This run uses the ASAP7 PDK with modified .lib files. The gates' delay, capacitance and power values were changed, so the results differ from those of the original ASAP7. The other PDK files (.lef, .gds, wire RC) are unchanged.

### config.mk
export PLATFORM = asap7
export DESIGN_NAME = instruction_fetch_unit_flat
export DESIGN_NICKNAME = d
export VERILOG_FILES = /design/src/rtl/instruction_fetch_unit_pkg.sv /design/src/rtl/instruction_fetch_unit_if.sv /design/src/rtl/instruction_fetch_unit.sv /design/src/flat_wrapper.sv
export SDC_FILE = /design/constraint.sdc
export NUM_CORES = 1
export LEC_CHECK = 0
export ABC_CLOCK_PERIOD_IN_PS = 796
export BUFFER_PORTS_ARGS = -buffer_cell BUFx2_ASAP7_75t_R
export CORE_MARGIN = 0.75
export CORE_UTILIZATION = 45
export CORNER = WC
export DETAILED_ROUTE_END_ITERATION = 16
export PLACE_DENSITY = 0.7
export SETUP_SLACK_MARGIN = 30.0
export SLEW_MARGIN = 20
export SYNTH_ARGS = -nofsm -noshare
export SYNTH_HDL_FRONTEND = slang
export SYNTH_SLANG_ARGS = --single-unit
export WC_NLDM_LIB_FILES = /design/modified/asap7sc7p5t_AO_RVT_SS_nldm_211120.lib /design/modified/asap7sc7p5t_INVBUF_RVT_SS_nldm_220122.lib /design/modified/asap7sc7p5t_OA_RVT_SS_nldm_211120.lib /design/modified/asap7sc7p5t_SIMPLE_RVT_SS_nldm_211120.lib /design/modified/asap7sc7p5t_SEQ_RVT_SS_nldm_220123.lib
### constraint.sdc
# times in ps, capacitances in fF
create_clock -name clock -period 796 [get_ports clock]
set_input_delay 0 -clock clock [delete_from_list [all_inputs] [get_ports clock]]
set_output_delay 0 -clock clock [all_outputs]
set_load 2 [all_outputs]
### src/rtl/instruction_fetch_unit_pkg.sv
// Shared fetch-stage definitions: FSM state encoding, instruction geometry and
// the default reset vector used by the fetch unit and its neighbours.
package instruction_fetch_unit_pkg;

  typedef enum logic [1:0] {
    FETCH   = 2'd0,
    DELIVER = 2'd1,
    DISCARD = 2'd2
  } fetch_state_t;

  localparam int INSTRUCTION_BYTES = 4;
  localparam int OPCODE_MSB        = 31;
  localparam int OPCODE_LSB        = 26;

  localparam logic [31:0] DEFAULT_RESET_VECTOR = 32'h0000_0000;

endpackage

### src/rtl/instruction_fetch_unit_if.sv
// Bundle of the fetch unit's instruction-memory, decode and redirect signals.
// Handshakes: imem_request holds with a stable imem_address until imem_ready
// completes it; instruction_valid holds with stable instruction/instruction_pc
// until decode_ready is seen high on a clock edge (or a redirect flushes it).
interface instruction_fetch_unit_if #(
  parameter int ADDRESS_WIDTH     = 32,
  parameter int INSTRUCTION_WIDTH = 32
);

  logic                         imem_request;
  logic [ADDRESS_WIDTH-1:0]     imem_address;
  logic                         imem_ready;
  logic [INSTRUCTION_WIDTH-1:0] imem_data;

  logic                         instruction_valid;
  logic [INSTRUCTION_WIDTH-1:0] instruction;
  logic [ADDRESS_WIDTH-1:0]     instruction_pc;
  logic [ADDRESS_WIDTH-1:0]     pc_plus_four;
  logic                         decode_ready;

  logic                         redirect_valid;
  logic [ADDRESS_WIDTH-1:0]     redirect_target;
  logic                         alignment_error;

  modport master (
    output imem_request, imem_address,
    input  imem_ready, imem_data,
    output instruction_valid, instruction, instruction_pc, pc_plus_four,
    input  decode_ready,
    input  redirect_valid, redirect_target,
    output alignment_error
  );

  modport slave (
    input  imem_request, imem_address,
    output imem_ready, imem_data,
    input  instruction_valid, instruction, instruction_pc, pc_plus_four,
    output decode_ready,
    output redirect_valid, redirect_target,
    input  alignment_error
  );

endinterface

### src/rtl/instruction_fetch_unit.sv
// Fetch stage: owns the PC, issues instruction-memory requests, buffers one
// instruction for decode and squashes wrong-path fetches on redirect.
module instruction_fetch_unit
  import instruction_fetch_unit_pkg::*;
#(
  parameter int                       ADDRESS_WIDTH     = 32,
  parameter int                       INSTRUCTION_WIDTH = 32,
  parameter logic [ADDRESS_WIDTH-1:0] RESET_VECTOR      = ADDRESS_WIDTH'(DEFAULT_RESET_VECTOR)
) (
  input  logic                     clock,
  input  logic                     reset_n,
  instruction_fetch_unit_if.master bus,
  output fetch_state_t             debug_state
);

  localparam logic [ADDRESS_WIDTH-1:0] STEP = ADDRESS_WIDTH'(INSTRUCTION_BYTES);

  fetch_state_t                 state_q, state_d;
  logic [ADDRESS_WIDTH-1:0]     pc_q, pc_d;
  logic [ADDRESS_WIDTH-1:0]     fetch_address_q, fetch_address_d;
  logic [INSTRUCTION_WIDTH-1:0] instruction_q, instruction_d;
  logic [ADDRESS_WIDTH-1:0]     instruction_pc_q, instruction_pc_d;
  logic                         valid_q, valid_d;
  logic                         alignment_error_q, alignment_error_d;
  logic [ADDRESS_WIDTH-1:0]     aligned_target;

  assign aligned_target = {bus.redirect_target[ADDRESS_WIDTH-1:2], 2'b00};

  always_ff @(posedge clock or negedge reset_n) begin
    if (!reset_n) begin
      state_q           <= FETCH;
      pc_q              <= RESET_VECTOR;
      fetch_address_q   <= RESET_VECTOR;
      instruction_q     <= '0;
      instruction_pc_q  <= '0;
      valid_q           <= 1'b0;
      alignment_error_q <= 1'b0;
    end else begin
      state_q           <= state_d;
      pc_q              <= pc_d;
      fetch_address_q   <= fetch_address_d;
      instruction_q     <= instruction_d;
      instruction_pc_q  <= instruction_pc_d;
      valid_q           <= valid_d;
      alignment_error_q <= alignment_error_d;
    end
  end

  always_comb begin
    state_d           = state_q;
    pc_d              = pc_q;
    fetch_address_d   = fetch_address_q;
    instruction_d     = instruction_q;
    instruction_pc_d  = instruction_pc_q;
    valid_d           = valid_q;
    alignment_error_d = 1'b0;

    if (bus.redirect_valid) begin
      pc_d              = aligned_target;
      alignment_error_d = |bus.redirect_target[1:0];
      case (state_q)
        FETCH: begin
          // An outstanding request cannot be abandoned, so its reply is drained in DISCARD.
          if (bus.imem_ready) fetch_address_d = aligned_target;
          else                state_d         = DISCARD;
        end
        DELIVER: begin
          valid_d         = 1'b0;
          fetch_address_d = aligned_target;
          state_d         = FETCH;
        end
        DISCARD: begin
          if (bus.imem_ready) begin
            fetch_address_d = aligned_target;
            state_d         = FETCH;
          end
        end
        default: state_d = FETCH;
      endcase
    end else begin
      case (state_q)
        FETCH: begin
          if (bus.imem_ready) begin
            instruction_d    = bus.imem_data;
            instruction_pc_d = fetch_address_q;
            pc_d             = fetch_address_q + STEP;
            valid_d          = 1'b1;
            state_d          = DELIVER;
          end
        end
        DELIVER: begin
          if (bus.decode_ready) begin
            valid_d         = 1'b0;
            fetch_address_d = pc_q;
            state_d         = FETCH;
          end
        end
        DISCARD: begin
          if (bus.imem_ready) begin
            fetch_address_d = pc_q;
            state_d         = FETCH;
          end
        end
        default: state_d = FETCH;
      endcase
    end
  end

  // Gated by reset_n so no request is visible while the memory is held in reset.
  assign bus.imem_request      = reset_n && (state_q != DELIVER);
  assign bus.imem_address      = fetch_address_q;
  assign bus.instruction_valid = valid_q;
  assign bus.instruction       = instruction_q;
  assign bus.instruction_pc    = instruction_pc_q;
  assign bus.pc_plus_four      = instruction_pc_q + STEP;
  assign bus.alignment_error   = alignment_error_q;
  assign debug_state           = state_q;

endmodule
### src/flat_wrapper.sv
// flat-port wrapper written by rule: the top's interface ports become plain ports
module instruction_fetch_unit_flat import instruction_fetch_unit_pkg::*;
#(
  parameter int                       ADDRESS_WIDTH     = 32,
  parameter int                       INSTRUCTION_WIDTH = 32,
  parameter logic [ADDRESS_WIDTH-1:0] RESET_VECTOR      = ADDRESS_WIDTH'(DEFAULT_RESET_VECTOR)
)
  (clock, reset_n, debug_state, bus_imem_request, bus_imem_address, bus_imem_ready, bus_imem_data, bus_instruction_valid, bus_instruction, bus_instruction_pc, bus_pc_plus_four, bus_decode_ready, bus_redirect_valid, bus_redirect_target, bus_alignment_error);
  instruction_fetch_unit_if #(.ADDRESS_WIDTH(ADDRESS_WIDTH), .INSTRUCTION_WIDTH(INSTRUCTION_WIDTH)) bus_i ();
  input  logic clock;
  input  logic reset_n;
  output fetch_state_t debug_state;
  output wire logic [$bits(bus_i.imem_request)-1:0] bus_imem_request;
  output wire logic [$bits(bus_i.imem_address)-1:0] bus_imem_address;
  input wire logic [$bits(bus_i.imem_ready)-1:0] bus_imem_ready;
  input wire logic [$bits(bus_i.imem_data)-1:0] bus_imem_data;
  output wire logic [$bits(bus_i.instruction_valid)-1:0] bus_instruction_valid;
  output wire logic [$bits(bus_i.instruction)-1:0] bus_instruction;
  output wire logic [$bits(bus_i.instruction_pc)-1:0] bus_instruction_pc;
  output wire logic [$bits(bus_i.pc_plus_four)-1:0] bus_pc_plus_four;
  input wire logic [$bits(bus_i.decode_ready)-1:0] bus_decode_ready;
  input wire logic [$bits(bus_i.redirect_valid)-1:0] bus_redirect_valid;
  input wire logic [$bits(bus_i.redirect_target)-1:0] bus_redirect_target;
  output wire logic [$bits(bus_i.alignment_error)-1:0] bus_alignment_error;
  assign bus_imem_request = bus_i.imem_request;
  assign bus_imem_address = bus_i.imem_address;
  assign bus_i.imem_ready = bus_imem_ready;
  assign bus_i.imem_data = bus_imem_data;
  assign bus_instruction_valid = bus_i.instruction_valid;
  assign bus_instruction = bus_i.instruction;
  assign bus_instruction_pc = bus_i.instruction_pc;
  assign bus_pc_plus_four = bus_i.pc_plus_four;
  assign bus_i.decode_ready = bus_decode_ready;
  assign bus_i.redirect_valid = bus_redirect_valid;
  assign bus_i.redirect_target = bus_redirect_target;
  assign bus_alignment_error = bus_i.alignment_error;
  instruction_fetch_unit #(.ADDRESS_WIDTH(ADDRESS_WIDTH), .INSTRUCTION_WIDTH(INSTRUCTION_WIDTH), .RESET_VECTOR(RESET_VECTOR)) u_core (.clock(clock), .reset_n(reset_n), .bus(bus_i), .debug_state(debug_state));
endmodule
### asap7_excerpts/config.mk
# From asap7/config.mk (excerpt)
# A value set with ?= is a default, which the design's own settings replace.
export DONT_USE_CELLS          = *x1p*_ASAP7* *xp*_ASAP7*
export DONT_USE_CELLS          += SDF* ICG*
export PLACE_DENSITY ?= 0.60
export MIN_ROUTING_LAYER       ?= M2
export MIN_CLK_ROUTING_LAYER   ?= M4
export MAX_ROUTING_LAYER       ?= M7
### asap7_excerpts/tech.lef
# From asap7/lef/asap7_tech_1x_201209.lef (excerpt)
LAYER M1
  TYPE ROUTING ;
  DIRECTION VERTICAL ;
  PITCH 0.036 ;
  WIDTH 0.018 ;
END M1
LAYER M2
  TYPE ROUTING ;
  DIRECTION HORIZONTAL ;
  WIDTH 0.018 ;
  PITCH 0.045 0.036 ;
END M2
LAYER M3
  TYPE ROUTING ;
  DIRECTION VERTICAL ;
  PITCH 0.036 ;
  WIDTH 0.018 ;
END M3
LAYER M4
  TYPE ROUTING ;
  DIRECTION HORIZONTAL ;
  PITCH 0.048 ;
  WIDTH 0.024 ;
END M4
LAYER M5
  TYPE ROUTING ;
  DIRECTION VERTICAL ;
  PITCH 0.048 ;
  WIDTH 0.024 ;
END M5
LAYER M6
  TYPE ROUTING ;
  DIRECTION HORIZONTAL ;
  PITCH 0.064 ;
  WIDTH 0.032 ;
END M6
LAYER M7
  TYPE ROUTING ;
  DIRECTION VERTICAL ;
  PITCH 0.064 ;
  WIDTH 0.032 ;
  TYPE ROUTING ;
  DIRECTION VERTICAL ;
END M7
# From asap7/lef/asap7sc7p5t_28_R_1x_220121a.lef (excerpt)
SITE asap7sc7p5t
  CLASS CORE ;
  SIZE 0.054 BY 0.270 ;
END asap7sc7p5t
### asap7_excerpts/setRC.tcl
# From asap7/setRC.tcl (excerpt)
# kohm/um and fF/um, for estimates until the routed wires are extracted.
set_layer_rc -layer M2 -resistance 4.62311E-02 -capacitance 1.84542E-01
set_layer_rc -layer M3 -resistance 3.63251E-02 -capacitance 1.53955E-01
set_layer_rc -layer M4 -resistance 2.03083E-02 -capacitance 1.89434E-01
set_layer_rc -layer M5 -resistance 1.93005E-02 -capacitance 1.71593E-01
set_layer_rc -layer M6 -resistance 1.18619E-02 -capacitance 1.76146E-01
set_layer_rc -layer M7 -resistance 1.25311E-02 -capacitance 1.47030E-01
set_wire_rc -signal -resistance 3.23151E-02 -capacitance 1.73323E-01
set_wire_rc -clock -resistance 5.13971E-02 -capacitance 1.44549E-01
### asap7_excerpts/modified/cells.lib
/* Modified .lib (not the original ASAP7 values) */
/* An excerpt, not the whole library; the values are the modified ones that the flow read. Cells:
   for some kinds of gate, the type with the most instances after synthesis of the first run. It
   also covers part of the worst setup path after layout of the first run. Delay tables are given
   for some arcs of that path, cut to the rows and columns near its slews and loads. Of an arc's
   conditions, only those that set its delay on the path are kept. The other tables are samples, cut
   to their first index points. All files have the units and conditions of the first. Other cells,
   attributes and tables are omitted. */
/* /design/modified/asap7sc7p5t_AO_RVT_SS_nldm_211120.lib (modified) */
library (asap7sc7p5t_AO_RVT_SS_nldm_211120) {
  delay_model : table_lookup;
  capacitive_load_unit (1,ff);
  leakage_power_unit : "1pW";
  time_unit : "1ps";
  voltage_unit : "1V";
  nom_voltage : 0.63;
  lu_table_template (delay_template_7x7_x1) {
    variable_1 : input_net_transition;
    variable_2 : total_output_net_capacitance;
  }
  cell (AO21x1_ASAP7_75t_R) {
    area : 0.08748;
    leakage_power () {
      value : 1627.48;
    }
    pin (Y) {
      direction : output;
      function : "(A1 * A2) + (B)";
      timing () {
        related_pin : "A1";
        timing_sense : positive_unate;
        timing_type : combinational;
        cell_rise (delay_template_7x7_x1) {
          index_1 ("5, 10, 20");
          index_2 ("0.72, 1.44, 2.88");
          values ( \
            "35.0785, 42.5429, 56.2954", \
            "36.8736, 44.3424, 58.0929", \
            "40.3454, 47.7656, 61.5206" \
          );
        }
      }
    }
    pin (A1) {
      direction : input;
      capacitance : 0.581392;
      rise_capacitance : 0.581392;
      fall_capacitance : 0.572978;
    }
    pin (A2) {
      direction : input;
      capacitance : 0.596925;
      rise_capacitance : 0.596656;
      fall_capacitance : 0.596925;
    }
    pin (B) {
      direction : input;
      capacitance : 0.597929;
      rise_capacitance : 0.593635;
      fall_capacitance : 0.597929;
    }
  }
}
/* /design/modified/asap7sc7p5t_INVBUF_RVT_SS_nldm_220122.lib (modified) */
library (asap7sc7p5t_INVBUF_RVT_SS_nldm_211120) {
  lu_table_template (delay_template_7x7_x1) {
    variable_1 : input_net_transition;
    variable_2 : total_output_net_capacitance;
  }
  cell (BUFx2_ASAP7_75t_R) {
    area : 0.0729;
    leakage_power () {
      value : 3149.45;
    }
    pin (Y) {
      direction : output;
      function : "A";
      timing () {
        related_pin : "A";
        timing_sense : positive_unate;
        timing_type : combinational;
        cell_fall (delay_template_7x7_x1) {
          index_1 ("10, 20, 40");
          index_2 ("1.44, 2.88");
          values ( \
            "28.7554, 33.2949", \
            "32.2992, 36.8549", \
            "39.1894, 43.7526" \
          );
        }
      }
    }
    pin (A) {
      direction : input;
      capacitance : 0.56728;
      rise_capacitance : 0.56728;
      fall_capacitance : 0.56714;
    }
  }
  cell (INVx1_ASAP7_75t_R) {
    area : 0.04374;
    leakage_power () {
      value : 643.514;
    }
    pin (Y) {
      direction : output;
      function : "!A";
      timing () {
        related_pin : "A";
        timing_sense : negative_unate;
        timing_type : combinational;
        cell_rise (delay_template_7x7_x1) {
          index_1 ("5, 10, 20");
          index_2 ("0.72, 1.44");
          values ( \
            "12.42, 18.2791", \
            "14.6319, 20.5314", \
            "19.0125, 25.036" \
          );
        }
      }
    }
    pin (A) {
      direction : input;
      capacitance : 0.54404;
      rise_capacitance : 0.54404;
      fall_capacitance : 0.543425;
    }
  }
}
/* /design/modified/asap7sc7p5t_OA_RVT_SS_nldm_211120.lib (modified) */
library (asap7sc7p5t_OA_RVT_SS_nldm_211120) {
  lu_table_template (delay_template_7x7_x1) {
    variable_1 : input_net_transition;
    variable_2 : total_output_net_capacitance;
  }
  power_lut_template (power_template_7x7_x1) {
    variable_1 : input_transition_time;
    variable_2 : total_output_net_capacitance;
  }
  cell (OA21x2_ASAP7_75t_R) {
    area : 0.10206;
    leakage_power () {
      value : 4192.74;
    }
    pin (Y) {
      direction : output;
      function : "(A1 * B) + (A2 * B)";
      timing () {
        related_pin : "A1";
        timing_sense : positive_unate;
        timing_type : combinational;
        cell_rise (delay_template_7x7_x1) {
          index_1 ("5, 10, 20");
          index_2 ("1.44, 2.88, 5.76");
          values ( \
            "30.4993, 36.3595, 46.5879", \
            "32.0457, 37.914, 48.1457", \
            "35.5325, 41.3728, 51.6123" \
          );
        }
      }
      internal_power () {
        related_pin : "B";
        when : "(!A1 * A2)";
        rise_power (power_template_7x7_x1) {
          index_1 ("5, 10, 20");
          index_2 ("1.44, 2.88");
          values ( \
            "0.235388, 0.245729", \
            "0.232095, 0.242071", \
            "0.226532, 0.235566" \
          );
        }
      }
    }
    pin (A1) {
      direction : input;
      capacitance : 0.482225;
      rise_capacitance : 0.477831;
      fall_capacitance : 0.482225;
    }
    pin (A2) {
      direction : input;
      capacitance : 0.510349;
      rise_capacitance : 0.510349;
      fall_capacitance : 0.509616;
    }
    pin (B) {
      direction : input;
      capacitance : 0.499712;
      rise_capacitance : 0.499712;
      fall_capacitance : 0.494014;
    }
  }
}
/* /design/modified/asap7sc7p5t_SIMPLE_RVT_SS_nldm_211120.lib (modified) */
library (asap7sc7p5t_SIMPLE_RVT_SS_nldm_211120) {
  lu_table_template (delay_template_7x7_x1) {
    variable_1 : input_net_transition;
    variable_2 : total_output_net_capacitance;
  }
  power_lut_template (power_template_7x7_x1) {
    variable_1 : input_transition_time;
    variable_2 : total_output_net_capacitance;
  }
  cell (AND3x1_ASAP7_75t_R) {
    area : 0.08748;
    leakage_power () {
      value : 1673.66;
    }
    pin (Y) {
      direction : output;
      function : "(A * B * C)";
      timing () {
        related_pin : "A";
        timing_sense : positive_unate;
        timing_type : combinational;
        cell_rise (delay_template_7x7_x1) {
          index_1 ("5, 10, 20");
          index_2 ("0.72, 1.44, 2.88");
          values ( \
            "35.9229, 42.4578, 53.7949", \
            "37.2789, 43.7753, 55.1448", \
            "40.3871, 46.9026, 58.2641" \
          );
        }
      }
    }
    pin (A) {
      direction : input;
      capacitance : 0.581588;
      rise_capacitance : 0.579869;
      fall_capacitance : 0.581588;
    }
    pin (B) {
      direction : input;
      capacitance : 0.541801;
      rise_capacitance : 0.541801;
      fall_capacitance : 0.532103;
    }
    pin (C) {
      direction : input;
      capacitance : 0.540964;
      rise_capacitance : 0.540964;
      fall_capacitance : 0.529392;
    }
  }
  cell (NAND2x1_ASAP7_75t_R) {
    area : 0.08748;
    leakage_power () {
      value : 866.915;
    }
    pin (Y) {
      direction : output;
      function : "(!A) + (!B)";
      timing () {
        related_pin : "A";
        timing_sense : negative_unate;
        timing_type : combinational;
        cell_rise (delay_template_7x7_x1) {
          index_1 ("5, 10, 20");
          index_2 ("0.72, 1.44, 2.88");
          values ( \
            "11.775, 15.5087, 22.8188", \
            "13.0684, 16.8342, 24.1746", \
            "15.8513, 19.5942, 26.9349" \
          );
        }
      }
    }
    pin (A) {
      direction : input;
      capacitance : 1.14687;
      rise_capacitance : 1.14687;
      fall_capacitance : 1.1066;
    }
    pin (B) {
      direction : input;
      capacitance : 1.14631;
      rise_capacitance : 1.1462;
      fall_capacitance : 1.14631;
    }
  }
  cell (NOR2x1_ASAP7_75t_R) {
    area : 0.08748;
    leakage_power () {
      value : 1109.07;
    }
    pin (Y) {
      direction : output;
      function : "(!A * !B)";
      timing () {
        related_pin : "A";
        timing_sense : negative_unate;
        timing_type : combinational;
        cell_rise (delay_template_7x7_x1) {
          index_1 ("5, 10");
          index_2 ("0.72, 1.44, 2.88");
          values ( \
            "19.9409, 26.5906, 39.7447", \
            "22.2748, 28.9738, 42.182" \
          );
        }
      }
    }
    pin (A) {
      direction : input;
      capacitance : 0.940205;
      rise_capacitance : 0.913092;
      fall_capacitance : 0.940205;
    }
    pin (B) {
      direction : input;
      capacitance : 0.955654;
      rise_capacitance : 0.955654;
      fall_capacitance : 0.953931;
    }
  }
  cell (OR3x1_ASAP7_75t_R) {
    area : 0.08748;
    leakage_power () {
      value : 1922.78;
    }
    pin (Y) {
      direction : output;
      function : "(A) + (B) + (C)";
      timing () {
        related_pin : "C";
        timing_sense : positive_unate;
        timing_type : combinational;
        cell_fall (delay_template_7x7_x1) {
          index_1 ("40, 80");
          index_2 ("1.44, 2.88");
          values ( \
            "72.1187, 83.8156", \
            "80.0692, 92.0507" \
          );
        }
      }
    }
    pin (A) {
      direction : input;
      capacitance : 0.58213;
      rise_capacitance : 0.58213;
      fall_capacitance : 0.581345;
    }
    pin (B) {
      direction : input;
      capacitance : 0.541557;
      rise_capacitance : 0.534568;
      fall_capacitance : 0.541557;
    }
    pin (C) {
      direction : input;
      capacitance : 0.542109;
      rise_capacitance : 0.532639;
      fall_capacitance : 0.542109;
    }
  }
  cell (OR3x2_ASAP7_75t_R) {
    area : 0.10206;
    pin (Y) {
      direction : output;
      function : "(A) + (B) + (C)";
      timing () {
        related_pin : "B";
        timing_sense : positive_unate;
        timing_type : combinational;
        cell_fall (delay_template_7x7_x1) {
          index_1 ("20, 40, 80");
          index_2 ("1.44, 2.88, 5.76");
          values ( \
            "73.2583, 81.6055, 94.8048", \
            "78.7575, 87.1109, 100.316", \
            "90.1541, 98.5825, 111.88" \
          );
        }
      }
    }
    pin (A) {
      direction : input;
      capacitance : 0.582724;
      rise_capacitance : 0.582724;
      fall_capacitance : 0.581705;
    }
    pin (B) {
      direction : input;
      capacitance : 0.539286;
      rise_capacitance : 0.531719;
      fall_capacitance : 0.539286;
    }
    pin (C) {
      direction : input;
      capacitance : 0.570594;
      rise_capacitance : 0.561611;
      fall_capacitance : 0.570594;
    }
  }
  cell (OR4x1_ASAP7_75t_R) {
    area : 0.10206;
    pin (Y) {
      direction : output;
      function : "(A) + (B) + (C) + (D)";
      timing () {
        related_pin : "D";
        timing_sense : positive_unate;
        timing_type : combinational;
        cell_fall (delay_template_7x7_x1) {
          index_1 ("20, 40, 80, 160");
          index_2 ("0.72, 1.44, 2.88");
          values ( \
            "77.6165, 85.8298, 98.9534", \
            "81.7593, 89.9822, 103.096", \
            "88.8861, 97.2137, 110.375", \
            "97.7907, 106.541, 120.291" \
          );
        }
      }
    }
    pin (A) {
      direction : input;
      capacitance : 0.587227;
      rise_capacitance : 0.587227;
      fall_capacitance : 0.58424;
    }
    pin (B) {
      direction : input;
      capacitance : 0.540473;
      rise_capacitance : 0.53369;
      fall_capacitance : 0.540473;
    }
    pin (C) {
      direction : input;
      capacitance : 0.536204;
      rise_capacitance : 0.527824;
      fall_capacitance : 0.536204;
    }
    pin (D) {
      direction : input;
      capacitance : 0.556443;
      rise_capacitance : 0.546208;
      fall_capacitance : 0.556443;
    }
  }
  cell (TIEHIx1_ASAP7_75t_R) {
    area : 0.04374;
    leakage_power () {
      value : 1.6025;
    }
    pin (H) {
      direction : output;
      function : "1";
    }
  }
  cell (XNOR2x1_ASAP7_75t_R) {
    area : 0.17496;
    pin (Y) {
      direction : output;
      function : "(A * B) + (!A * !B)";
      timing () {
        related_pin : "B";
        timing_sense : positive_unate;
        timing_type : combinational;
        when : "A";
        cell_fall (delay_template_7x7_x1) {
          index_1 ("20, 40, 80");
          index_2 ("0.72, 1.44");
          values ( \
            "39.0712, 43.8093", \
            "47.4715, 52.1655", \
            "59.4203, 64.2332" \
          );
        }
      }
    }
    pin (A) {
      direction : input;
      capacitance : 1.65779;
      rise_capacitance : 1.64357;
      fall_capacitance : 1.65779;
    }
    pin (B) {
      direction : input;
      capacitance : 1.66828;
      rise_capacitance : 1.66143;
      fall_capacitance : 1.66828;
    }
  }
  cell (XNOR2x2_ASAP7_75t_R) {
    area : 0.16038;
    leakage_power () {
      value : 3279.96;
    }
    pin (Y) {
      direction : output;
      function : "(A * B) + (!A * !B)";
      internal_power () {
        related_pin : "B";
        when : "!A";
        rise_power (power_template_7x7_x1) {
          index_1 ("5, 10, 20");
          index_2 ("1.44, 2.88");
          values ( \
            "0.40611, 0.411904", \
            "0.402394, 0.408066", \
            "0.398728, 0.404433" \
          );
        }
      }
    }
    pin (A) {
      direction : input;
      capacitance : 1.07361;
      rise_capacitance : 1.07264;
      fall_capacitance : 1.07361;
    }
    pin (B) {
      direction : input;
      capacitance : 1.02196;
      rise_capacitance : 1.02196;
      fall_capacitance : 0.920641;
    }
  }
}
/* /design/modified/asap7sc7p5t_SEQ_RVT_SS_nldm_220123.lib (modified) */
library (asap7sc7p5t_SEQ_RVT_SS_nldm_220123) {
  lu_table_template (delay_template_7x7) {
    variable_1 : input_net_transition;
    variable_2 : total_output_net_capacitance;
  }
  power_lut_template (passive_power_template_7x1) {
    variable_1 : input_transition_time;
  }
  cell (DFFASRHQNx1_ASAP7_75t_R) {
    area : 0.37908;
    leakage_power () {
      value : 3684.04;
    }
    pin (QN) {
      direction : output;
      function : "IQN";
      timing () {
        related_pin : "CLK";
        timing_sense : non_unate;
        timing_type : rising_edge;
        cell_fall (delay_template_7x7) {
          index_1 ("20, 40, 80");
          index_2 ("2.88, 5.76");
          values ( \
            "149.923, 178.07", \
            "159.395, 187.523", \
            "174.538, 202.694" \
          );
        }
      }
    }
    pin (CLK) {
      direction : input;
      capacitance : 0.412283;
      rise_capacitance : 0.412283;
      fall_capacitance : 0.411726;
      internal_power () {
        when : "(!D * !RESETN * !SETN * !QN)";
        rise_power (passive_power_template_7x1) {
          index_1 ("5, 10, 20");
          values ( \
            "0.35661, 0.353969, 0.349786" \
          );
        }
      }
    }
    pin (D) {
      direction : input;
      capacitance : 0.50142;
      rise_capacitance : 0.50142;
      fall_capacitance : 0.495608;
    }
    pin (RESETN) {
      direction : input;
      capacitance : 0.668824;
      rise_capacitance : 0.668824;
      fall_capacitance : 0.666013;
    }
    pin (SETN) {
      direction : input;
      capacitance : 0.975089;
      rise_capacitance : 0.975089;
      fall_capacitance : 0.974605;
    }
    ff (IQN,IQNN) {
      clear : "!SETN";
      clocked_on : "CLK";
      next_state : "!D";
      preset : "!RESETN";
    }
  }
}
# results with the modified .lib
# Use of the excerpt's cells after synthesis of the first run
synth_cells_by_type:
  columns: ["lib_cell", "count", "area_um2"]
  rows:
  - ["DFFASRHQNx1", 132, 50.039]
  - ["INVx1", 126, 5.511]
  - ["OA21x2", 83, 8.471]
  - ["AO21x1", 71, 6.211]
  - ["BUFx2", 50, 3.645]
  - ["OR3x1", 46, 4.024]
  - ["NAND2x1", 43, 3.762]
  - ["AND3x1", 42, 3.674]
  - ["XNOR2x2", 39, 6.255]
  - ["OR4x1", 16, 1.633]
  - ["NOR2x1", 14, 1.225]
  - ["XNOR2x1", 2, 0.350]
  - ["TIEHIx1", 1, 0.044]
  - ["types not in the excerpt (13)", 119, 12.408]
  - ["total", 784, 107.250]

# Worst setup path after layout of the first run, arc by arc
# Extracted parasitics: loads include the wires, and delays are computed at the effective capacitance, not at the whole load.
layout_path_start:
  path_kind: "register to output"
  launch_clk_at_ps: 128.5
layout_arcs:
  columns: ["lib_cell", "arc", "edges", "wire_delay_in_ps", "in_slew_ps", "fanout", "load_cap_fF", "arc_delay_ps"]
  rows:
  - ["DFFASRHQNx1", "CLK to QN", "rise to fall", 0.0, 21.8, 5, 3.50, 156.8]
  - ["OR5x1", "A to Y", "fall to fall", 0.2, 91.9, 3, 2.26, 117.3]
  - ["OR3x1", "C to Y", "fall to fall", 0.2, 57.5, 3, 2.59, 84.9]
  - ["OR3x2", "B to Y", "fall to fall", 0.2, 51.4, 5, 4.18, 96.0]
  - ["OR4x1", "D to Y", "fall to fall", 1.0, 53.2, 1, 1.70, 94.7]
  - ["XNOR2x1", "B to Y", "fall to fall", 0.1, 44.3, 1, 0.60, 48.0]
  - ["BUFx2", "A to Y", "fall to fall", 0.0, 27.6, 1, 2.08, 36.9]
layout_path_end:
  t_arrival_ps: 765.0
  required_time_ps: 796.0
  slack_ps: 31.0

# results with the modified .lib
==> results.cfg, run 1 <==
[floorplan]
die-area_um2 = 287
die_w_um = 16.9
die_y_um = 16.9
boundaryPins = 202
coreArea_um2 = 233
fp-row-count = 56
start_util_pct = 46.1

[setup_path]
crit_path_max_fanout = 5
cp.arrival_ps = 765
startpoint_type = flip-flop
crit_type = flip-flop to primary output
worstPathRequired_ps = 796
reg2regPathDepth = 5
end_kind = primary output

[synth]
synth-seq-cells = 132
synthDistinctLibCells = 26
syn_avg_cell_area_um2 = 0.137
synth_area_leaders = DFFASRHQNx1 (47%), OA21x2 (7.9%), XNOR2x2 (5.8%)
ys_warn_count = 1
synth_top_area_cell = DFFASRHQNx1
yosysSeqAreaShare_pct = 46.7
synth_area_um2 = 107
yosysTopAreaCellShare_pct = 46.7
postSynthCellCount = 784

[global_routing]
track_usage_pct = 11.5
grt_pass1_wl_mm = 4.20
grt_pass1_vias = 8789
grt_max_degree = 98
overflow = 0

[power]
power.share.combinational_pct = 35.0
power_switching_share_pct = 25.8
seqPwrFrac_pct = 40.2
power_uw = 821
p_clk_share_pct = 24.8
powerDensity_mw_per_mm2 = 5350
vdd_drop_max_uv = 2210
p_int_uw = 607
p_leak_uw = 2.11
net-switching-power_uw = 212

[drt]
drt_iter0_markers = 166
drt_wl_total_mm = 2.71
route.m4.wl_um = 326
wl_m2_um = 946
vias_per_cell = 6.39
via_count = 9388
drc = 0
avgRoutedWirePerCell_um = 1.85
wl_m3_mm = 1.36
route.top_layer_used = M7
dr.pass1.iters = 4
antenna_left = 0

[placement]
dp_slack_ps = 78.8
dp_hpwl_mm = 1.70
portBuffers = 201
gp_congestion = 0.543

[sta]
fmax_mhz = 1310
max_slew_margin_pct = 19.4
final_hold_viol_count = 0
min_period_ps = 765
setup_violations = 0
rsz0062_at_grt = true
finalClockSkew_ps = 9.73
worst_pin_slew_ps = 258
finalCritPeriodShare_pct = 96.1
layout_setup_ws_ps = 31.0
tns_ps = 0
maxSlewViolCount = 0

[clocking]
htreeDepth = 4
clockBufferDepth = 2
cts_made_buffers = 17
cts_tree = done
clkTransAtPathRegs_ps = 22
cts-root-buf = BUFx4
cts.sinks = 132
clock_latency_ps = 128

[hold_path]
hp-class = input port to flip-flop
min_path_cells = 6

[layout]
fin_util_pct = 65.9
syn2layout_area_growth_pct = 43.0
antenna_cells = 0
fillers = 1217
drive_above_1_share_pct = 51.1
nNetsFinal = 1414

[run]
max_cap_viol_count = 0

[outcome]
status = completed
==> power groups by stage <==
stage / Clock (uW) / Sequential [uW] / Combinational, uW
6_report: 203 / 330 / 288
5_1_grt: 210 / 332 / 300
4_1_cts: 204 / 330 / 284
3_5_place_dp: 0 / 335 / 262
3_3_place_gp: 0 / 335 / 261
2_1_floorplan: 0 / 333 / 189
==> state kept, by name (all words and copies together) (netlist names) <==
signal	flops
u_core.debug_state	2
u_core.bus.instruction_pc	32
u_core.bus.imem_address	32
u_core.bus.instruction	32
u_core.bus.alignment_error	1
u_core.bus.instruction_valid	1
u_core.pc_q	32
==> repair_timing <==
action                                  4_1_cts  5_1_grt
cloned                                        1        0
hold buffers                                222        9
endpoints found under the setup margin       14       13
resized for setup                             5        7
hold endpoints to repair                    216        9
setup buffers                                 7        2
pin swaps                                     5        7
==> logic make-up (layout without fill, tap and decap cells) <==
family                 count (synthesis)  after routing  synth area share (%)
buffers and inverters                177            618                  8.62
other                                  1            132                0.0408
XOR/XNOR                              43             43                  6.46
AO/OA/AOI/OAI                        194            194                  18.4
AND/OR/NAND/NOR                      237            238                  19.8
flip-flops                           132            132                  46.7
==> final timing paths <==
kind	startpoint	end	slack (ps)
max reg2reg	u_core.debug_state[1]	u_core.pc_q[10]	71
max	u_core.bus.instruction_pc[11]	bus_pc_plus_four[27]	31
min reg2reg	u_core.bus.imem_address[31]	u_core.bus.instruction_pc[31]	119
min in group asynchronous	reset_n	u_core.bus.instruction_pc[4]	31
max in group asynchronous	reset_n	u_core.pc_q[23]	691
min	bus_imem_data[2]	u_core.bus.instruction[2]	5
==> cell usage after synthesis <==
master	count
BUFx2	50
NOR2x1	14
XOR2x2	2
NAND2x1	43
OR4x1	16
AND3x1	42
OR2x2	39
OAI22x1	1
XNOR2x1	2
AOI22x1	2
BUFx3	1
OAI21x1	17
OR5x1	8
TIEHIx1	1
OA211x2	6
AO221x1	11
AND2x2	28
XNOR2x2	39
AND4x1	1
OR3x1	46
AOI21x1	2
OA22x2	1
DFFASRHQNx1	132
INVx1	126
OA21x2	83
AO21x1	71
==> per-layer routing <==
metal  GRT usage (%)  up-vias
M1                 -     3545
M2              25.2     5032
M3              24.0      681
M4              4.39      126
M5              2.48        2
M6                 0        2
M7                 0        -
==> layout make-up <==
class,instances,area [um^2],share of cell area [%]
flip-flops and latches,132,50.0,32.6
multi-input cells,475,48.1,31.4
repair buffers,461,34.2,22.3
clock buffers,27,6.05,3.95
tie cells,132,5.77,3.76
inverters,126,5.57,3.63
well taps,112,3.27,2.13
clock inverters,4,0.350,0.228
==> metrics by stage <==
stage | instance area (um^2) | std cells | hold WS [ps]
2_1_floorplan | 113 | 915 | -38.7
5_1_grt | 153 | 1469 | 0.499
6_report | 153 | 1469 | 4.68
3_5_place_dp | 129 | 1193 | 6.50
3_3_place_gp | 129 | 1193 | 6.87
4_1_cts | 152 | 1454 | 0.285
==> critical path, stage by stage (launching register included) <==
cell         delay, ps
DFFASRHQNx1        157
OR5x1              117
OR3x1               85
OR3x2               96
OR4x1               95
XNOR2x1             48
BUFx2               37
==> cell usage in the layout, fill, tap and decap left out, types with 2 or more instances in the layout <==
cell type    count
AND2x2          28
AND3x1          42
AO21x1          71
AO221x1         11
AOI21x1          2
AOI22x1          2
BUFx10          16
BUFx2          438
BUFx24           4
BUFx3           18
BUFx5            2
BUFx6f           7
BUFx8            2
DFFASRHQNx1    132
INVx1          124
INVx3            2
INVx4            2
NAND2x1         43
NOR2x1          14
OA211x2          6
OA21x2          83
OAI21x1         17
OR2x2           38
OR3x1           45
OR3x2            2
OR4x1           16
OR5x1            8
TIEHIx1        132
XNOR2x1          2
XNOR2x2         39
XOR2x2           2
Note: power is estimated with default switching activity, not from simulation.
==> run 2, diff against run 1 <==
--- a/config.mk
+++ b/config.mk
@@ -10,6 +10,8 @@
 export CORE_MARGIN = 0.75
 export CORE_UTILIZATION = 45
 export CORNER = WC
+export CTS_BUF_LIST = BUFx4_ASAP7_75t_R
+export CTS_CLUSTER_SIZE = 10
 export DETAILED_ROUTE_END_ITERATION = 16
 export PLACE_DENSITY = 0.7
 export SETUP_SLACK_MARGIN = 30.0
# results with the modified .lib
==> run 2 against run 1 <==
Net effect: die area unchanged; fmax up 0.68%; power down 14%; critical path type unchanged.
==> results.cfg, run 2 (synthesis results as in run 1) <==
[floorplan]
die_w_um = 16.9
coreArea_um2 = 233
fp-row-count = 56
die-area_um2 = 287
boundaryPins = 202
start_util_pct = 46.1
die_y_um = 16.9

[setup_path]
cp_num_buf_inv = 1
end_kind = primary output
worstPathRequired_ps = 796
cp_slowest_cell = DFFASRHQNx1
r2r-start = u_core.bus.imem_address[6]
startpoint_type = flip-flop
crit_path_max_fanout = 5
reg2reg_slack_ps = 68
reg2regPathDepth = 6
crit_type = flip-flop to primary output
reg2reg_to = u_core.pc_q[27]
slowest_delay_ps = 165
startpoint = u_core.bus.instruction_pc[12]
worstPathCellList = OR5x1, OR3x1, OR3x2, OR4x1, XNOR2x1, BUFx2
cp.arrival_ps = 760
cp_top_family = simple AND/OR/NAND/NOR gates

[power]
p_int_uw = 504
seqPwrFrac_pct = 46.3
powerDensity_mw_per_mm2 = 4790
power_switching_share_pct = 28.8
power.share.combinational_pct = 39.9
p_leak_uw = 1.92
p_clk_share_pct = 13.8
net-switching-power_uw = 204
vdd_drop_max_uv = 1880

[clocking]
cts_made_buffers = 17
clockBufferDepth = 2
cts.sinks = 132
cts-root-buf = BUFx4
htreeDepth = 4
clock_latency_ps = 110
cts_tree = done
clkTransAtPathRegs_ps = 34

[sta]
finalCritPeriodShare_pct = 95.5
setup_violations = 0
fmax_mhz = 1320
rsz0062_at_grt = true
worst_pin_slew_ps = 239
finalClockSkew_ps = 8.01
maxSlewViolCount = 0
final_hold_viol_count = 0
tns_ps = 0
min_period_ps = 760
layout_setup_ws_ps = 36.1
max_slew_margin_pct = 25.4

[run]
max_cap_viol_count = 0

[layout]
multiInputGateArea_um2 = 48.1
antenna_cells = 0
layout_common_cells = BUFx2 (418), DFFASRHQNx1 (132), TIEHIx1 (132)
drive_above_1_share_pct = 50.2
final_common_cell = BUFx2
syn2layout_area_growth_pct = 38.1
nNetsFinal = 1391
fin_util_pct = 63.6
regArea_um2 = 50.0
fillers = 1268

[hold_path]
hp-class = input port to async pin

[global_routing]
grt_pass1_vias = 8653
overflow = 0
grt_pass1_wl_mm = 4.09
track_usage_pct = 11.1
grt_max_degree = 98

[placement]
dp_slack_ps = 78.8
gp_congestion = 0.543
dp_hpwl_mm = 1.70
portBuffers = 201

[drt]
drt_iter0_markers = 130
dr.pass1.iters = 4
via_count = 9187
avgRoutedWirePerCell_um = 1.82
vias_per_cell = 6.35
drt_wl_total_mm = 2.63
antenna_left = 0
drc = 0

[outcome]
status = completed
## run 2: metal layers
metal	wire, um	part of all wire [%]	global-route usage (%)	up-vias
M1	-	-	-	3498
M2	927	35	24.8	4956
M3	1300	49	23.0	617
M4	320	12	3.92	116
M5	86	3.3	2.55	0
M6	0	0	0	0
M7	0	0	0	-
## run 2: cell type report
cell class	instances	area share [%]
repair buffers	438	21.9
flip-flops and latches	132	33.8
clock inverters	14	0.748
inverters	126	3.76
multi-input cells	475	32.5
clock buffers	17	1.17
tie cells	132	3.90
well taps	112	2.21
## run 2: metrics by stage
stage	instance area (um^2)	total power, uW	hold slack (ps)	instances
final	148	710	2.80	1446
after global routing	148	730	1.92	1446
after CTS	147	708	3.35	1432
after detailed placement	129	597	6.50	1193
after global placement	129	596	6.87	1193
after floorplan	113	522	-38.7	915
## run 2: timing repair
action	in CTS	in global routing
setup buffers	3	9
pin swaps	3	10
hold buffers	205	0
gates cloned	0	1
gates resized for setup	3	5
endpoints found under the setup margin	14	7
endpoints found under the hold margin	212	0
## run 2: worst max-delay path by stage
stage	slack (ps)	cells after the start	end
6_report	36	6	bus_pc_plus_four[24]
5_1_grt	6	7	bus_pc_plus_four[26]
4_1_cts	29	6	bus_pc_plus_four[27]
3_5_place_dp	79	5	u_core.pc_q[31]
3_3_place_gp	88	5	u_core.pc_q[31]
2_1_floorplan	112	7	bus_pc_plus_four[24]
## run 2: worst reg2reg max path, stage by stage (launching register included)
cell         delay (ps)
DFFASRHQNx1         164
OR5x1               154
OR3x1               144
OR3x1                94
XNOR2x2              58
AOI22x1              33
BUFx2                43
## run 2: power groups by stage
stage          clock [uW]  combinational [uW]  sequential, uW
4_1_cts              98.2                 281             328
3_5_place_dp            0                 262             335
2_1_floorplan           0                 189             333
3_3_place_gp            0                 261             335
6_report             97.7                 284             329
5_1_grt               103                 296             331
==> run 3, diff against run 2 <==
--- a/config.mk
+++ b/config.mk
@@ -6,14 +6,13 @@
 export NUM_CORES = 1
 export LEC_CHECK = 0
 export ABC_CLOCK_PERIOD_IN_PS = 796
-export BUFFER_PORTS_ARGS = -buffer_cell BUFx2_ASAP7_75t_R
 export CORE_MARGIN = 0.75
 export CORE_UTILIZATION = 45
 export CORNER = WC
 export CTS_BUF_LIST = BUFx4_ASAP7_75t_R
 export CTS_CLUSTER_SIZE = 10
 export DETAILED_ROUTE_END_ITERATION = 16
-export PLACE_DENSITY = 0.7
+export DONT_BUFFER_PORTS = 1
 export SETUP_SLACK_MARGIN = 30.0
 export SLEW_MARGIN = 20
 export SYNTH_ARGS = -nofsm -noshare
# results with the modified .lib
==> run 3 against run 2 <==
Net effect: final area down 5.7%; count of clock-buffer cells in the layout unchanged; register-to-register slack worse by 11 ps; critical path type unchanged; largest cell class unchanged.
==> results.cfg, run 3 (synthesis results as in run 1) <==
[global_routing]
grt_pass1_vias = 8071
track_usage_pct = 11.2
grt_max_degree = 133
overflow = 0
grt_pass1_wl_mm = 4.06

[floorplan]
boundaryPins = 202
die_y_um = 16.9
die-area_um2 = 287
die_w_um = 16.9
fp-row-count = 56
coreArea_um2 = 233
start_util_pct = 46.1

[layout]
syn2layout_area_growth_pct = 30.1
multiInputGateArea_um2 = 48.0
drive_above_1_share_pct = 45.1
regArea_um2 = 50.0
final_common_cell = BUFx2
layout_common_cells = BUFx2 (294), DFFASRHQNx1 (132), TIEHIx1 (132)
fillers = 1165
antenna_cells = 0
nNetsFinal = 1261
finalNonFillerCells = 1316

[sta]
tns_ps = 0
worst_pin_slew_ps = 256
final_hold_viol_count = 0
max_slew_margin_pct = 20.0
rsz0062_at_grt = false
finalClockSkew_ps = 7.79
min_period_ps = 739
fmax_mhz = 1350
maxSlewViolCount = 0
setup_violations = 0
finalCritPeriodShare_pct = 92.9

[drt]
dr.pass1.iters = 4
drt_iter0_markers = 243
avgRoutedWirePerCell_um = 2.08
vias_per_cell = 6.74
drt_wl_total_mm = 2.74
drc = 0
antenna_left = 0
via_count = 8872

[clocking]
clkTransAtPathRegs_ps = 35
clockBufferDepth = 2
cts_made_buffers = 17
cts_tree = done
htreeDepth = 4
clock_latency_ps = 110
cts-root-buf = BUFx4
cts.sinks = 132

[placement]
gp_congestion = 0.558
place_inst = 993
dp_hpwl_mm = 1.69
portBuffers = 0

[setup_path]
startpoint_type = flip-flop
end_kind = primary output
crit_path_max_fanout = 9
worstPathRequired_ps = 796
cp.arrival_ps = 739
cp_slowest_cell = DFFASRHQNx1
crit_type = flip-flop to primary output
reg2regPathDepth = 6
reg2reg_to = u_core.pc_q[31]
reg2reg_slack_ps = 57
r2r-start = u_core.bus.imem_address[6]
slowest_delay_ps = 135
worstPathCellList = OR5x1, OR5x2, OR3x2, OR4x1, XNOR2x1

[power]
powerDensity_mw_per_mm2 = 4830
p_leak_uw = 1.75
vdd_drop_max_uv = 1810

[hold_path]
hold_start = bus_redirect_target[29]
hold-path-endpoint = u_core.pc_q[29]
hp-class = input port to flip-flop
min_path_cells = 5

[outcome]
status = completed

[run]
max_cap_viol_count = 0
==> run 3: cell types whose count changed in the layout (fill, tap and decap cells not counted), moves of 3 or more <==
cell   change
INVx3      +5
BUFx8      +3
BUFx3     -10
BUFx2    -124
INVx2      -3
==> run 3: through the flow <==
| stage | hold WS (ps) | cell area (um^2) | setup WS, ps | power, uW | util (%) |
|---|---|---|---|---|---|
| after floorplan | -38.7 | 113 | 112 | 522 | - |
| after global placement | -35.1 | 114 | 67.9 | 540 | 48.9 |
| after detailed placement | -35.1 | 114 | 60.8 | 542 | 49.0 |
| after CTS | -92.2 | 133 | 40.9 | 667 | 57.1 |
| after global routing | 0.180 | 140 | 30.2 | 694 | 60.0 |
| final | 6.95 | 140 | 56.6 | 674 | 60.0 |
==> run 3: repair_timing <==
item,CTS,global route
endpoints found under the hold margin,232,81
hold buffers,207,69
pin swaps,3,1
endpoints found under the setup margin,14,7
setup buffers,7,3
==> run 3: worst max path at each step <==
stage                                             from              endpoint  slack [ps]  cells past startpoint
after floorplan           u_core.bus.instruction_pc[2]  bus_pc_plus_four[24]         112                      7
after global placement    u_core.bus.instruction_pc[3]  bus_pc_plus_four[27]          68                      5
after detailed placement  u_core.bus.instruction_pc[3]  bus_pc_plus_four[27]          61                      5
after CTS                 u_core.bus.instruction_pc[4]  bus_pc_plus_four[27]          41                      5
after global routing      u_core.bus.instruction_pc[2]  bus_pc_plus_four[27]          30                      5
final                     u_core.bus.instruction_pc[2]  bus_pc_plus_four[27]          57                      5
==> run 3: routing by layer <==
layer	wire (um)	GRT usage, %
M7	0	0
M6	1	0
M5	132	3.16
M4	337	4.29
M3	1310	22.8
M2	951	24.6
==> run 3: cell type report <==
| type | count | share of cell area, % |
|---|---|---|
| clock buffer | 17 | 1.24 |
| clock inverter | 14 | 0.773 |
| inverter | 126 | 3.99 |
| multi-input combinational | 474 | 34.4 |
| sequential | 132 | 35.9 |
| tap | 112 | 2.34 |
| tie | 132 | 4.14 |
| timing repair buffer | 309 | 17.3 |
==> run 3: report_power, final <==
group          internal, uW  switching [uW]
sequential              302            27.2
clock                  39.5            58.0
combinational           134             112
total                   476             197
==> run 3: critical path, delay by kind of cell, from the launching register on <==
family                    cells  cell delay (ps)
and+or+nand+nor               4              432
DFF                           1              135
xor gates and xnor gates      1               58
